### src/rtl/vending_machine_multi_pkg.sv
// Shared types and constants for the multi-product vending machine.
package vending_pkg;

    typedef enum logic [1:0] {
        IDLE    = 2'd0,
        COLLECT = 2'd1,
        VEND    = 2'd2,
        REFUND  = 2'd3
    } state_t;

    localparam int COIN_1  = 1;
    localparam int COIN_5  = 5;
    localparam int COIN_10 = 10;

endpackage

### src/rtl/vending_machine_multi_coin_decoder.sv
// Combinational coin strobe decoder: value of a single coin plus any/multi flags.
module coin_decoder
    import vending_pkg::*;
#(
    parameter int CREDIT_W = 8
) (
    input  logic                input10,
    input  logic                input50,
    input  logic                inputa0,
    output logic [CREDIT_W-1:0] value,
    output logic                coin_any,
    output logic                coin_multi
);

    // Decode the strobes; value is only meaningful when exactly one strobe is high
    always_comb begin
        coin_any   = input10 | input50 | inputa0;
        coin_multi = (input10 & input50) | (input10 & inputa0) | (input50 & inputa0);
        value      = '0;
        if (!coin_multi) begin
            if (input10) value = CREDIT_W'(COIN_1);
            if (input50) value = CREDIT_W'(COIN_5);
            if (inputa0) value = CREDIT_W'(COIN_10);
        end
    end

endmodule

### src/rtl/vending_machine_multi.sv
// Multi-product vending machine: credit collection, per-product pricing,
// vend with change, cancel/refund and coin rejection. All outputs registered.
module vending_machine_multi
    import vending_pkg::*;
#(
    parameter int                           N_PROD     = 4,
    parameter int                           CREDIT_W   = 8,
    parameter int                           CREDIT_MAX = 99,
    parameter logic [N_PROD*CREDIT_W-1:0]   PRICES     = {8'd15, 8'd12, 8'd10, 8'd8},
    localparam int                          ID_W       = (N_PROD > 1) ? $clog2(N_PROD) : 1
) (
    input  logic                clk,
    input  logic                rst,
    input  logic                input10,
    input  logic                input50,
    input  logic                inputa0,
    input  logic                sel_valid,
    input  logic [ID_W-1:0]     sel_id,
    input  logic                cancel,
    output logic                can,
    output logic [ID_W-1:0]     can_id,
    output logic [CREDIT_W-1:0] chng,
    output logic                chng_valid,
    output logic                coin_rej,
    output logic                sel_nak,
    output logic [CREDIT_W-1:0] credit,
    output logic                busy
);

    state_t                state;
    logic [CREDIT_W-1:0]   coin_value;
    logic                  coin_any;
    logic                  coin_multi;
    logic [CREDIT_W:0]     sum_wide;
    logic                  coin_over;
    logic [CREDIT_W-1:0]   price;
    logic                  id_ok;

    coin_decoder #(
        .CREDIT_W (CREDIT_W)
    ) u_coin_decoder (
        .input10    (input10),
        .input50    (input50),
        .inputa0    (inputa0),
        .value      (coin_value),
        .coin_any   (coin_any),
        .coin_multi (coin_multi)
    );

    // Price lookup for the selected product; out-of-range ids read as price 0 and are refused
    always_comb begin
        price = '0;
        id_ok = 1'b0;
        for (int i = 0; i < N_PROD; i++) begin
            if (int'(sel_id) == i) begin
                price = PRICES[i*CREDIT_W +: CREDIT_W];
                id_ok = 1'b1;
            end
        end
    end

    // Widened sum so an overflowing coin is caught before it wraps
    always_comb begin
        sum_wide  = {1'b0, credit} + {1'b0, coin_value};
        coin_over = (sum_wide > (CREDIT_W+1)'(CREDIT_MAX));
    end

    // Main FSM: pulses default low each cycle and are raised on the edge that takes the decision
    always_ff @(posedge clk) begin
        if (rst) begin
            state      <= IDLE;
            credit     <= '0;
            can        <= 1'b0;
            can_id     <= '0;
            chng       <= '0;
            chng_valid <= 1'b0;
            coin_rej   <= 1'b0;
            sel_nak    <= 1'b0;
            busy       <= 1'b0;
        end else begin
            can        <= 1'b0;
            can_id     <= '0;
            chng       <= '0;
            chng_valid <= 1'b0;
            coin_rej   <= 1'b0;
            sel_nak    <= 1'b0;
            busy       <= 1'b0;
            case (state)
                IDLE, COLLECT: begin
                    if (coin_any && (cancel || sel_valid || coin_multi || coin_over)) begin
                        coin_rej <= 1'b1;
                    end
                    if (cancel) begin
                        if (state == COLLECT) begin
                            state      <= REFUND;
                            chng       <= credit;
                            chng_valid <= 1'b1;
                            busy       <= 1'b1;
                        end
                    end else if (sel_valid) begin
                        if (state == COLLECT && id_ok && credit >= price) begin
                            state      <= VEND;
                            can        <= 1'b1;
                            can_id     <= sel_id;
                            chng       <= credit - price;
                            chng_valid <= 1'b1;
                            busy       <= 1'b1;
                        end else begin
                            sel_nak <= 1'b1;
                        end
                    end else if (coin_any && !coin_multi && !coin_over) begin
                        credit <= sum_wide[CREDIT_W-1:0];
                        state  <= COLLECT;
                    end
                end
                VEND, REFUND: begin
                    credit <= '0;
                    state  <= IDLE;
                    if (coin_any) begin
                        coin_rej <= 1'b1;
                    end
                end
                default: begin
                    credit <= '0;
                    state  <= IDLE;
                end
            endcase
        end
    end

endmodule

### config.mk
export PLATFORM = asap7
export DESIGN_NAME = vending_machine_multi
export DESIGN_NICKNAME = d
export VERILOG_FILES = /design/src/rtl/vending_machine_multi_pkg.sv /design/src/rtl/vending_machine_multi_coin_decoder.sv /design/src/rtl/vending_machine_multi.sv
export SDC_FILE = /design/constraint.sdc
export NUM_CORES = 1
export LEC_CHECK = 0
export BUFFER_PORTS_ARGS = -buffer_cell BUFx2_ASAP7_75t_R
export CAP_MARGIN = 20
export CELL_PAD_IN_SITES_DETAIL_PLACEMENT = 1
export CELL_PAD_IN_SITES_GLOBAL_PLACEMENT = 2
export CORE_MARGIN = 1.5
export CORE_UTILIZATION = 38
export CORNER = TC
export CTS_CLUSTER_DIAMETER = 15
export DETAILED_ROUTE_END_ITERATION = 6
export GPL_TIMING_DRIVEN = 0
export PLACE_DENSITY_LB_ADDON = 0.1
export SLEW_MARGIN = 15
export SYNTH_ARGS = -nofsm -noshare
export SYNTH_HDL_FRONTEND = slang
export SYNTH_SLANG_ARGS = --single-unit
### constraint.sdc
# times in ps, capacitances in fF
create_clock -name clk -period 1200 [get_ports clk]
set_clock_uncertainty 20 [all_clocks]
set_input_delay 120 -clock clk [delete_from_list [all_inputs] [get_ports clk]]
set_output_delay 120 -clock clk [all_outputs]
set_load 1 [all_outputs]
==> metrics.csv, run 1 <==
stage;metric;value;unit
clock_network;cts_buffer_depth;2;
route;remaining_drc_errors;0;
floorplanning;dieHeight;10.6;µm
clock_network;cts-htree-levels;1;
floorplanning;core;55.5;µm²
worst_setup_path;critical-path-top-cell-by-count;NAND2x1;
sta;maxSlewHeadroom;73.4;%
sta;worst_slew_pin_slew;85.1;ps
logic_synthesis;syn-cell-area;22.1;µm²
status;outcome;finished, final reports clean;
final_layout;diodes;0;
route;drtAntennaViolNets;0;
placed_design;buffer_ports.inserted;30;
route;wirelength;470;µm
route;vias;1672;
sta;final-setup-viol-count;0;
sta;grt_setup_unrepaired;false;
placed_design;postPlaceCellArea;25.9;µm²
worst_setup_path;worst-endpoint-required;1219;ps
worst_setup_path;timing_worst_setup_path_type;input pin to register;
floorplanning;start_util;39.8;%
worst_setup_path;r2r.worst_path.cells;10;
sta;period_minus_slack;479;ps
worst_setup_path;cpPeakStageDelay;42;ps
worst_setup_path;critPathArrivalTime;498;ps
global_route;number_of_global_route_vias_before_repair;1666;
worst_setup_path;cp-start-kind;input pin;
floorplanning;die_area;113;µm²
clock_network;cts_made_buffers;3;
sta;fmaxAchievable;2.09;GHz
clock_network;cts_setup_buffers;0;
clock_network;clock_sinks;24;
logic_synthesis;synthCells;185;
global_route;gr-usage-all-layers;5.22;%
sta;fin_crit_sh;39.9;%
clock_network;tritoncts_clock_tree;done;
power_and_ir_drop;design_power_total;44.1;µW
route;detailedRoute.firstIterationViolations;27;
final_layout;area.growth.synth_to_final;18.5;%
sta;setup_tns;0;ps
clock_network;post_cts_hold_buffer_count;0;
route;drt-pass1-iter-count;3;
logic_synthesis;synth_warnings;1;
clock_network;worst_skew_pair.late_latency;51;ps
placed_design;finalWeightedCongestion;0.522;
power_and_ir_drop;vdd.ir_drop.worst;0.467;mV
global_route;globalRouteOverflowTotal;0;
worst_setup_path;critical_path_depth;13;
power_and_ir_drop;power.leakage;0.0244;µW
job;drv.max_cap_violation_count;0;
logic_synthesis;syn_area_per_cell;0.119;µm²
logic_synthesis;synth_cell_types;36;
clock_network;clk_root_buffer_cell;BUFx2;
final_layout;drive_above_1_share;39.3;%
sta;report.final.slew_viol_count;0;
final_layout;total_number_of_nets_in_the_final_design;231;
power_and_ir_drop;power_density;1680;nW/µm²
route;routed_wire_length_per_instance;1.72;µm
worst_setup_path;cp.buffers_inverters;2;
worst_setup_path;critPathTopFamily;simple AND/OR/NAND/NOR gates;
final_layout;finish.instance_area;26.2;µm²
logic_synthesis;postSynthNetCount;196;
route;vias_per_cell;6.12;
logic_synthesis;total_of_flip_flops_plus_latches_after_synthesis;24;
worst_setup_path;cp_cell_sequence;BUFx2 -> XOR2x2 -> NAND2x1 -> NOR2x1 -> FAx1 -> OR5x1 -> AND3x2 -> AOI211x1 -> OR3x1 -> OA21x2 -> BUFx6f -> NAND2x1 -> OA211x2;
worst_setup_path;worstPathMaxFanout;9;
worst_setup_path;critPathCaptureType;register;
worst_setup_path;cpMaxStageDelayCell;FAx1;
floorplanning;fp.dieW;10.6;µm
final_layout;final_util;47.2;%
clock_network;ctsResizeCount;0;
logic_synthesis;sequential_share_of_the_synthesized_area;31.7;%
placed_design;dp.final_hpwl;390;µm
sta;timing.final.hold_violations;0;
worst_hold_path;hp-class;register to register;
worst_hold_path;whs_path_depth;1;
floorplanning;design.portCount;32;
global_route;first_pass_grt_wire_length;766;µm
clock_network;worst_setup_hold_path_clk_slew;45;ps
floorplanning;row_count;27;
global_route;pin_count_of_the_biggest_net_entering_global_routing;14;
==> logic make-up after synthesis <==
group | share of synthesized area [%]
AOI/OAI and AO/OA | 26.0
xor gates and xnor gates | 2.97
adders and majority gates | 2.44
buffers and inverters | 11.3
DFF | 31.7
and+or+nand+nor | 25.6
==> layer usage <==
| metal | up-vias | wire [µm] | global-route usage, % |
|---|---|---|---|
| M6 | 0 | 0 | 0 |
| M5 | 0 | 12 | 1.30 |
| M1 | 683 | - | - |
| M7 | - | 0 | 0 |
| M2 | 911 | 198 | 10.7 |
| M3 | 62 | 227 | 11.3 |
| M4 | 16 | 31 | 1.69 |
==> layout make-up <==
| cell class | count | area, µm² |
|---|---|---|
| sequential | 24 | 7.00 |
| inverter | 38 | 1.72 |
| multi-input combinational | 114 | 12.6 |
| buffer | 9 | 0.787 |
| clock buffer | 4 | 0.335 |
| fill | 403 | 29.3 |
| timing repair buffer | 30 | 2.19 |
| tap | 54 | 1.57 |
==> cell usage in the layout, fill, tap and decap left out, types with 2 or more instances in the layout <==
master / netlist / final
BUFx2: 4 / 37
INVx1: 36 / 36
DFFHQNx1: 24 / 24
OA21x2: 12 / 12
NAND2x1: 11 / 11
AO21x1: 10 / 10
AND3x1: 9 / 9
NOR2x1: 8 / 8
OR4x1: 8 / 8
OR3x1: 7 / 7
OA211x2: 7 / 7
AND2x2: 5 / 5
BUFx3: 4 / 4
OAI21x1: 4 / 4
AND4x1: 3 / 3
OR2x2: 3 / 3
AO21x2: 3 / 3
AOI211x1: 3 / 3
INVx3: 2 / 2
XOR2x2: 2 / 2
OR5x1: 2 / 2
OA31x2: 2 / 2
AO31x2: 2 / 2
FAx1: 2 / 2
==> stage by stage <==
stage / std cells / hold slack (ps) / worst slack (ps)
after floorplan: 185 / 37.3 / 692
after global placement: 269 / 44.8 / 667
after detailed placement: 269 / 44.7 / 663
after CTS: 273 / 44.1 / 722
after global routing: 273 / 46.7 / 710
final: 273 / 43.9 / 721
==> synth_stat cells <==
master     n  area share [%]
AO22x1     1            0.59
INVx3      2            0.66
OR3x1      7             2.8
XNOR2x1    1            0.79
NAND2x1   11             4.4
DFFHQNx1  24              32
AND4x1     3             1.4
NOR3x1     1            0.73
OAI22x1    1            0.66
AO21x1    10             4.0
BUFx2      4             1.3
MAJx2      1            0.59
OA31x2     2             2.0
FAx1       2             1.8
AND2x2     5             2.0
AND3x1     9             3.6
NAND3x1    1            0.73
AO31x2     2             2.1
AOI21x1    1            0.53
OR4x1      8             3.7
NOR2x1     8             3.2
OR5x1      2             1.1
OAI21x1    4             2.1
OA211x2    7             3.7
AO211x2    1             1.1
XNOR2x2    1            0.73
AND4x2     1            0.53
XOR2x2     2             1.5
BUFx6f     1            0.66
INVx1     36             7.1
OR2x2      3             1.2
BUFx3      4             1.6
AO21x2     3             1.4
AND3x2     1            0.46
AOI211x1   3             2.4
OA21x2    12             5.5
==> worst register-to-register path: cells and delay by family, from the launching register on <==
| family | cells | stage delay (ps) |
|---|---|---|
| AND/OR/NAND/NOR | 2 | 76 |
| AO/OA/AOI/OAI | 5 | 151 |
| adder cells (fa/ha/maj) | 1 | 41 |
| flip-flops | 1 | 75 |
| buffers and inverters | 2 | 59 |
==> path summary, 6_finish.rpt <==
check / from / slack, ps / to
max: input50 / 721 / credit[4]
min: credit[7] / 44 / chng[7]
max reg2reg: credit[1] / 768 / credit[6]
min reg2reg: credit[7] / 44 / chng[7]
==> registers in the layout, indices dropped and copies added (netlist names) <==
signal and count:
busy 1, credit 8, state 2, coin_rej 1, can_id 2, chng 8
can 1, sel_nak 1
==> where the power goes <==
part | leakage, µW | total (µW) | internal [µW] | switching [µW]
sequential | 0.00528 | 24.3 | 24.0 | 0.256
combinational | 0.0188 | 8.14 | 3.41 | 4.71
clock | 0.000341 | 11.7 | 4.11 | 7.60
total | 0.0244 | 44.1 | 31.6 | 12.6
Power figures use the tool's default switching activity.
==> run 2, diff against run 1 <==
--- a/config.mk
+++ b/config.mk
@@ -10,7 +10,7 @@
 export CELL_PAD_IN_SITES_DETAIL_PLACEMENT = 1
 export CELL_PAD_IN_SITES_GLOBAL_PLACEMENT = 2
 export CORE_MARGIN = 1.5
-export CORE_UTILIZATION = 38
+export CORE_UTILIZATION = 32
 export CORNER = TC
 export CTS_CLUSTER_DIAMETER = 15
 export DETAILED_ROUTE_END_ITERATION = 6
==> constraint.sdc (replaced) <==
# times in ps, capacitances in fF
create_clock -name clk -period 430 [get_ports clk]
set_clock_uncertainty 20 [all_clocks]
set_input_delay 43 -clock clk [delete_from_list [all_inputs] [get_ports clk]]
set_output_delay 43 -clock clk [all_outputs]
set_load 1 [all_outputs]
==> metrics.csv, run 2 (synthesized netlist as in run 1, its figures left out) <==
stage;metric;value;unit
route;routed_wire_length_per_instance;1.76;µm
floorplanning;core;66.9;µm²
global_route;number_of_global_route_vias_before_repair;1696;
floorplanning;start_util;33.0;%
status;outcome;finished, final reports clean;
floorplanning;fp.dieW;11.3;µm
sta;worst_slew_pin_slew;93.2;ps
route;drtAntennaViolNets;0;
floorplanning;design.portCount;32;
clock_network;cts_buffer_depth;2;
route;remaining_drc_errors;0;
sta;fmaxAchievable;2.41;GHz
worst_setup_path;critical-path-top-cell-by-count;AND3x4;
power_and_ir_drop;vdd.ir_drop.worst;1.14;mV
job;drv.max_cap_violation_count;0;
sta;fin_crit_sh;96.6;%
sta;grt_setup_unrepaired;false;
worst_hold_path;hp-class;input pin to register;
worst_setup_path;timing_worst_setup_path_type;register to register;
floorplanning;row_count;30;
clock_network;ctsResizeCount;0;
final_layout;diodes;0;
route;wirelength;503;µm
placed_design;dp_worst_setup_slack;-36.1;ps
sta;period_minus_slack;415;ps
global_route;pin_count_of_the_biggest_net_entering_global_routing;14;
floorplanning;dieHeight;11.3;µm
route;vias_per_cell;6.01;
clock_network;tritoncts_clock_tree;done;
power_and_ir_drop;power_density;4580;nW/µm²
worst_setup_path;critPathCaptureType;register;
global_route;gr-usage-all-layers;4.87;%
sta;report.final.slew_viol_count;0;
worst_setup_path;cpMaxStageDelayCell;DFFHQNx1;
clock_network;clock_sinks;24;
clock_network;clk_root_buffer_cell;BUFx2;
final_layout;final_std_cells_w_o_fill;285;
placed_design;placed_cells_incl_taps;275;
final_layout;drive_above_1_share;41.8;%
clock_network;cts_made_buffers;3;
route;drt-pass1-iter-count;2;
floorplanning;die_area;128;µm²
worst_setup_path;cp-start-kind;register;
sta;maxSlewHeadroom;70.9;%
clock_network;cts-htree-levels;1;
power_and_ir_drop;power.leakage;0.0256;µW
final_layout;final_util;40.8;%
route;vias;1712;
placed_design;finalWeightedCongestion;0.515;
final_layout;mostFrequentLayoutCell;BUFx2;
worst_setup_path;worst-endpoint-required;446;ps
worst_setup_path;worstPathMaxFanout;9;
placed_design;dp.final_hpwl;413;µm
global_route;first_pass_grt_wire_length;798;µm
global_route;globalRouteOverflowTotal;0;
final_layout;largest_registers;chng x8, credit x8;
final_layout;total_number_of_nets_in_the_final_design;237;
sta;timing.final.hold_violations;0;
sta;final-setup-viol-count;0;
worst_setup_path;critPathArrivalTime;431;ps
worst_setup_path;cp_cell_sequence;BUFx3 -> NOR2x1 -> FAx1 -> OR5x1 -> AND3x4 -> AOI211x1 -> OR3x1 -> OA21x2 -> BUFx6f -> AND3x4 -> NOR3x1;
final_layout;area.growth.synth_to_final;23.4;%
placed_design;buffer_ports.inserted;30;
clock_network;worst_setup_hold_path_clk_slew;42;ps
final_layout;mostFrequentLayoutCells;42 x BUFx2, 36 x INVx1, 24 x DFFHQNx1, 12 x OA21x2;
route;detailedRoute.firstIterationViolations;26;
clock_network;worst_skew_pair.late_latency;51;ps
sta;worst_slack;14.7;ps
worst_setup_path;cpPeakStageDelay;58;ps
[run 2: timing repair]
item | in CTS | in global routing
hold endpoints to repair | 3 | 0
setup buffers | 1 | 0
pin swaps | 0 | 1
setup endpoints to repair | 6 | 5
hold buffers | 5 | 0
[run 2: routing by layer]
metal / wire, µm / up-vias / track usage [%]
M7: 0 / - / 0
M2: 213 / 933 / 11.2
M1: - / 695 / -
M3: 244 / 68 / 10.1
M6: 0 / 0 / 0
M4: 32 / 16 / 1.02
M5: 13 / 0 / 1.12
[run 2: area by class of cell]
class                   instances  area (µm²)
fillers                       448        39.6
multi-input cells             114        12.9
flip-flops and latches         24        7.00
repair buffers                 36        2.64
well taps                      60        1.75
inverters                      38        1.72
plain buffers                   9       0.962
clock buffers                   4       0.335
[run 2: final timing paths]
path                            cells past startpoint         to      start  slack [ps]
worst min register to register                      1    chng[7]  credit[7]          44
worst min-delay path                                3  can_id[1]  sel_id[1]           9
worst max register to register                     11  credit[5]  credit[0]          15
worst max-delay path                               11  credit[5]  credit[0]          15
[run 2: per-stage QoR]
step,setup TNS (ps),instance area [µm²],hold slack (ps),total power (µW)
floorplan,0,22.6,18.7,88.9
global placement,-211,26.5,45.1,94.1
detailed placement,-273,26.5,45.2,94.5
CTS,0,27.3,8.63,126
global route,0,27.3,8.17,129
finish,0,27.3,9.18,125
[run 2: critical path: cells and delay by family, from the launching register on]
kind,cells,cell delay [ps]
AND/OR/NAND/NOR,6,174
AO/OA/AOI/OAI,2,55
adder cells (fa/ha/maj),1,42
buffers and inverters,2,49
flip-flops,1,58
[run 2: report_power, final]
part | internal, µW | leakage (µW) | switching, µW
logic | 10.9 | 0.0200 | 13.9
clock network | 11.5 | 0.000341 | 21.1
registers | 67.1 | 0.00528 | 0.580
total | 89.4 | 0.0256 | 35.5
==> run 3, diff against run 2 <==
--- a/config.mk
+++ b/config.mk
@@ -10,7 +10,7 @@
 export CELL_PAD_IN_SITES_DETAIL_PLACEMENT = 1
 export CELL_PAD_IN_SITES_GLOBAL_PLACEMENT = 2
 export CORE_MARGIN = 1.5
-export CORE_UTILIZATION = 32
+export CORE_UTILIZATION = 38
 export CORNER = TC
 export CTS_CLUSTER_DIAMETER = 15
 export DETAILED_ROUTE_END_ITERATION = 6
==> constraint.sdc (replaced) <==
# times in ps, capacitances in fF
create_clock -name clk -period 500 [get_ports clk]
set_clock_uncertainty 20 [all_clocks]
set_input_delay 50 -clock clk [delete_from_list [all_inputs] [get_ports clk]]
set_output_delay 50 -clock clk [all_outputs]
set_load 1 [all_outputs]
==> metrics.csv, run 3 (synthesized netlist as in run 1, its figures left out) <==
stage;metric;value;unit
status;outcome;finished, final reports clean;
route;drtAntennaViolNets;0;
worst_hold_path;hp-class;input pin to register;
clock_network;cts_setup_buffers;0;
route;routed_wire_length_per_instance;1.71;µm
final_layout;drive_above_1_share;40.1;%
worst_setup_path;cpMaxStageDelayCell;DFFHQNx1;
clock_network;tritoncts_clock_tree;done;
route;vias_per_cell;6.15;
floorplanning;dieHeight;10.6;µm
clock_network;worst_skew_pair.late_latency;51;ps
floorplanning;start_util;39.8;%
global_route;first_pass_grt_wire_length;770;µm
worst_setup_path;cp_cell_sequence;INVx1 -> FAx1 -> OR4x1 -> AO21x2 -> AO21x2 -> AOI211x1 -> OA21x2 -> BUFx6f -> AND3x1 -> OA21x2;
clock_network;worst_setup_hold_path_clk_slew;42;ps
sta;period_minus_slack;432;ps
placed_design;dp.final_hpwl;390;µm
placed_design;buffer_ports.inserted;30;
sta;setup_tns;0;ps
clock_network;clk_root_buffer_cell;BUFx2;
worst_setup_path;critPathArrivalTime;452;ps
sta;worst_slew_pin_slew;85.5;ps
final_layout;diodes;0;
route;remaining_drc_errors;0;
clock_network;cts-htree-levels;1;
clock_network;clock_sinks;24;
sta;maxSlewHeadroom;73.3;%
final_layout;mostFrequentLayoutCells;40 x BUFx2, 36 x INVx1, 24 x DFFHQNx1, 12 x OA21x2, 11 x NAND2x1;
route;detailedRoute.firstIterationViolations;40;
floorplanning;row_count;27;
sta;worst_slack;68.4;ps
placed_design;finalWeightedCongestion;0.522;
sta;final-setup-viol-count;0;
final_layout;total_number_of_nets_in_the_final_design;234;
clock_network;ctsResizeCount;0;
floorplanning;design.portCount;32;
global_route;number_of_global_route_vias_before_repair;1683;
power_and_ir_drop;power.leakage;0.0247;µW
job;drv.max_cap_violation_count;0;
route;wirelength;472;µm
sta;grt_setup_unrepaired;false;
clock_network;cts_buffer_depth;2;
worst_setup_path;cpPeakStageDelay;75;ps
clock_network;cts_made_buffers;3;
worst_setup_path;worst-endpoint-required;521;ps
floorplanning;core;55.5;µm²
placed_design;dp_worst_setup_slack;33.1;ps
global_route;gr-usage-all-layers;5.25;%
final_layout;area.growth.synth_to_final;19.5;%
sta;timing.final.hold_violations;0;
worst_setup_path;critPathCaptureType;register;
global_route;globalRouteOverflowTotal;0;
sta;fin_crit_sh;86.3;%
worst_setup_path;worstPathMaxFanout;9;
route;drt-pass1-iter-count;4;
final_layout;final_std_cells_w_o_fill;276;
sta;report.final.slew_viol_count;0;
worst_setup_path;timing_worst_setup_path_type;register to register;
power_and_ir_drop;power_density;4020;nW/µm²
power_and_ir_drop;vdd.ir_drop.worst;1.12;mV
global_route;pin_count_of_the_biggest_net_entering_global_routing;14;
floorplanning;fp.dieW;10.6;µm
final_layout;largest_registers;chng x8, credit x8;
floorplanning;die_area;113;µm²
route;vias;1697;
sta;fmaxAchievable;2.32;GHz
placed_design;placed_cells_incl_taps;269;
final_layout;mostFrequentLayoutCell;BUFx2;
worst_setup_path;cp-start-kind;register;
## run 3: worst max-delay path, delay by kind of cell, from the launching register on
kind                     cells  cell delay [ps]
AO/OA/AOI/OAI                5              150
adder cells (fa/ha/maj)      1               40
buffers and inverters        2               59
flip-flops                   1               75
AND/OR/NAND/NOR              2               76
## run 3: routing by layer
layer	vias up	wire (µm)	track usage, %
M7	-	0	0
M1	689	-	-
M5	0	14	1.38
M4	16	34	1.66
M3	68	228	11.4
M2	924	195	10.8
M6	0	0	0
## run 3: where the power goes
part,switching (µW),internal [µW],leakage (µW)
sequential,0.610,57.7,0.00528
clock,18.2,9.88,0.000341
combinational,11.4,8.48,0.0190
## run 3: final cells by class
type	instances	area (µm²)
plain buffers	9	0.787
clock buffers	4	0.335
fillers	405	29.1
inverters	38	1.72
multi-input cells	114	12.6
flip-flops and latches	24	7.00
well taps	54	1.57
repair buffers	33	2.41
## run 3: path summary, 6_finish.rpt
| check | cells after the start | slack [ps] | endpoint | startpoint |
|---|---|---|---|---|
| min reg2reg | 1 | 44 | chng[7] | credit[7] |
| max | 10 | 68 | credit[6] | credit[1] |
| max reg2reg | 10 | 68 | credit[6] | credit[1] |
| min | 3 | 6 | coin_rej | rst |
## run 3: metrics by stage
step	total power (µW)	hold WS, ps	instance area, µm²	util [%]
floorplan	75.8	25.7	22.1	-
global placement	80.2	44.8	25.9	46.6
detailed placement	80.5	44.7	25.9	46.6
CTS	107	5.50	26.4	47.6
global route	109	5.22	26.4	47.6
finish	106	6.40	26.4	47.6
## run 3: what timing repair did
item | 4_1_cts | 5_1_grt
hold buffers | 3 | 0
setup endpoints to repair | 0 | 0
endpoints found under the hold margin | 3 | 0
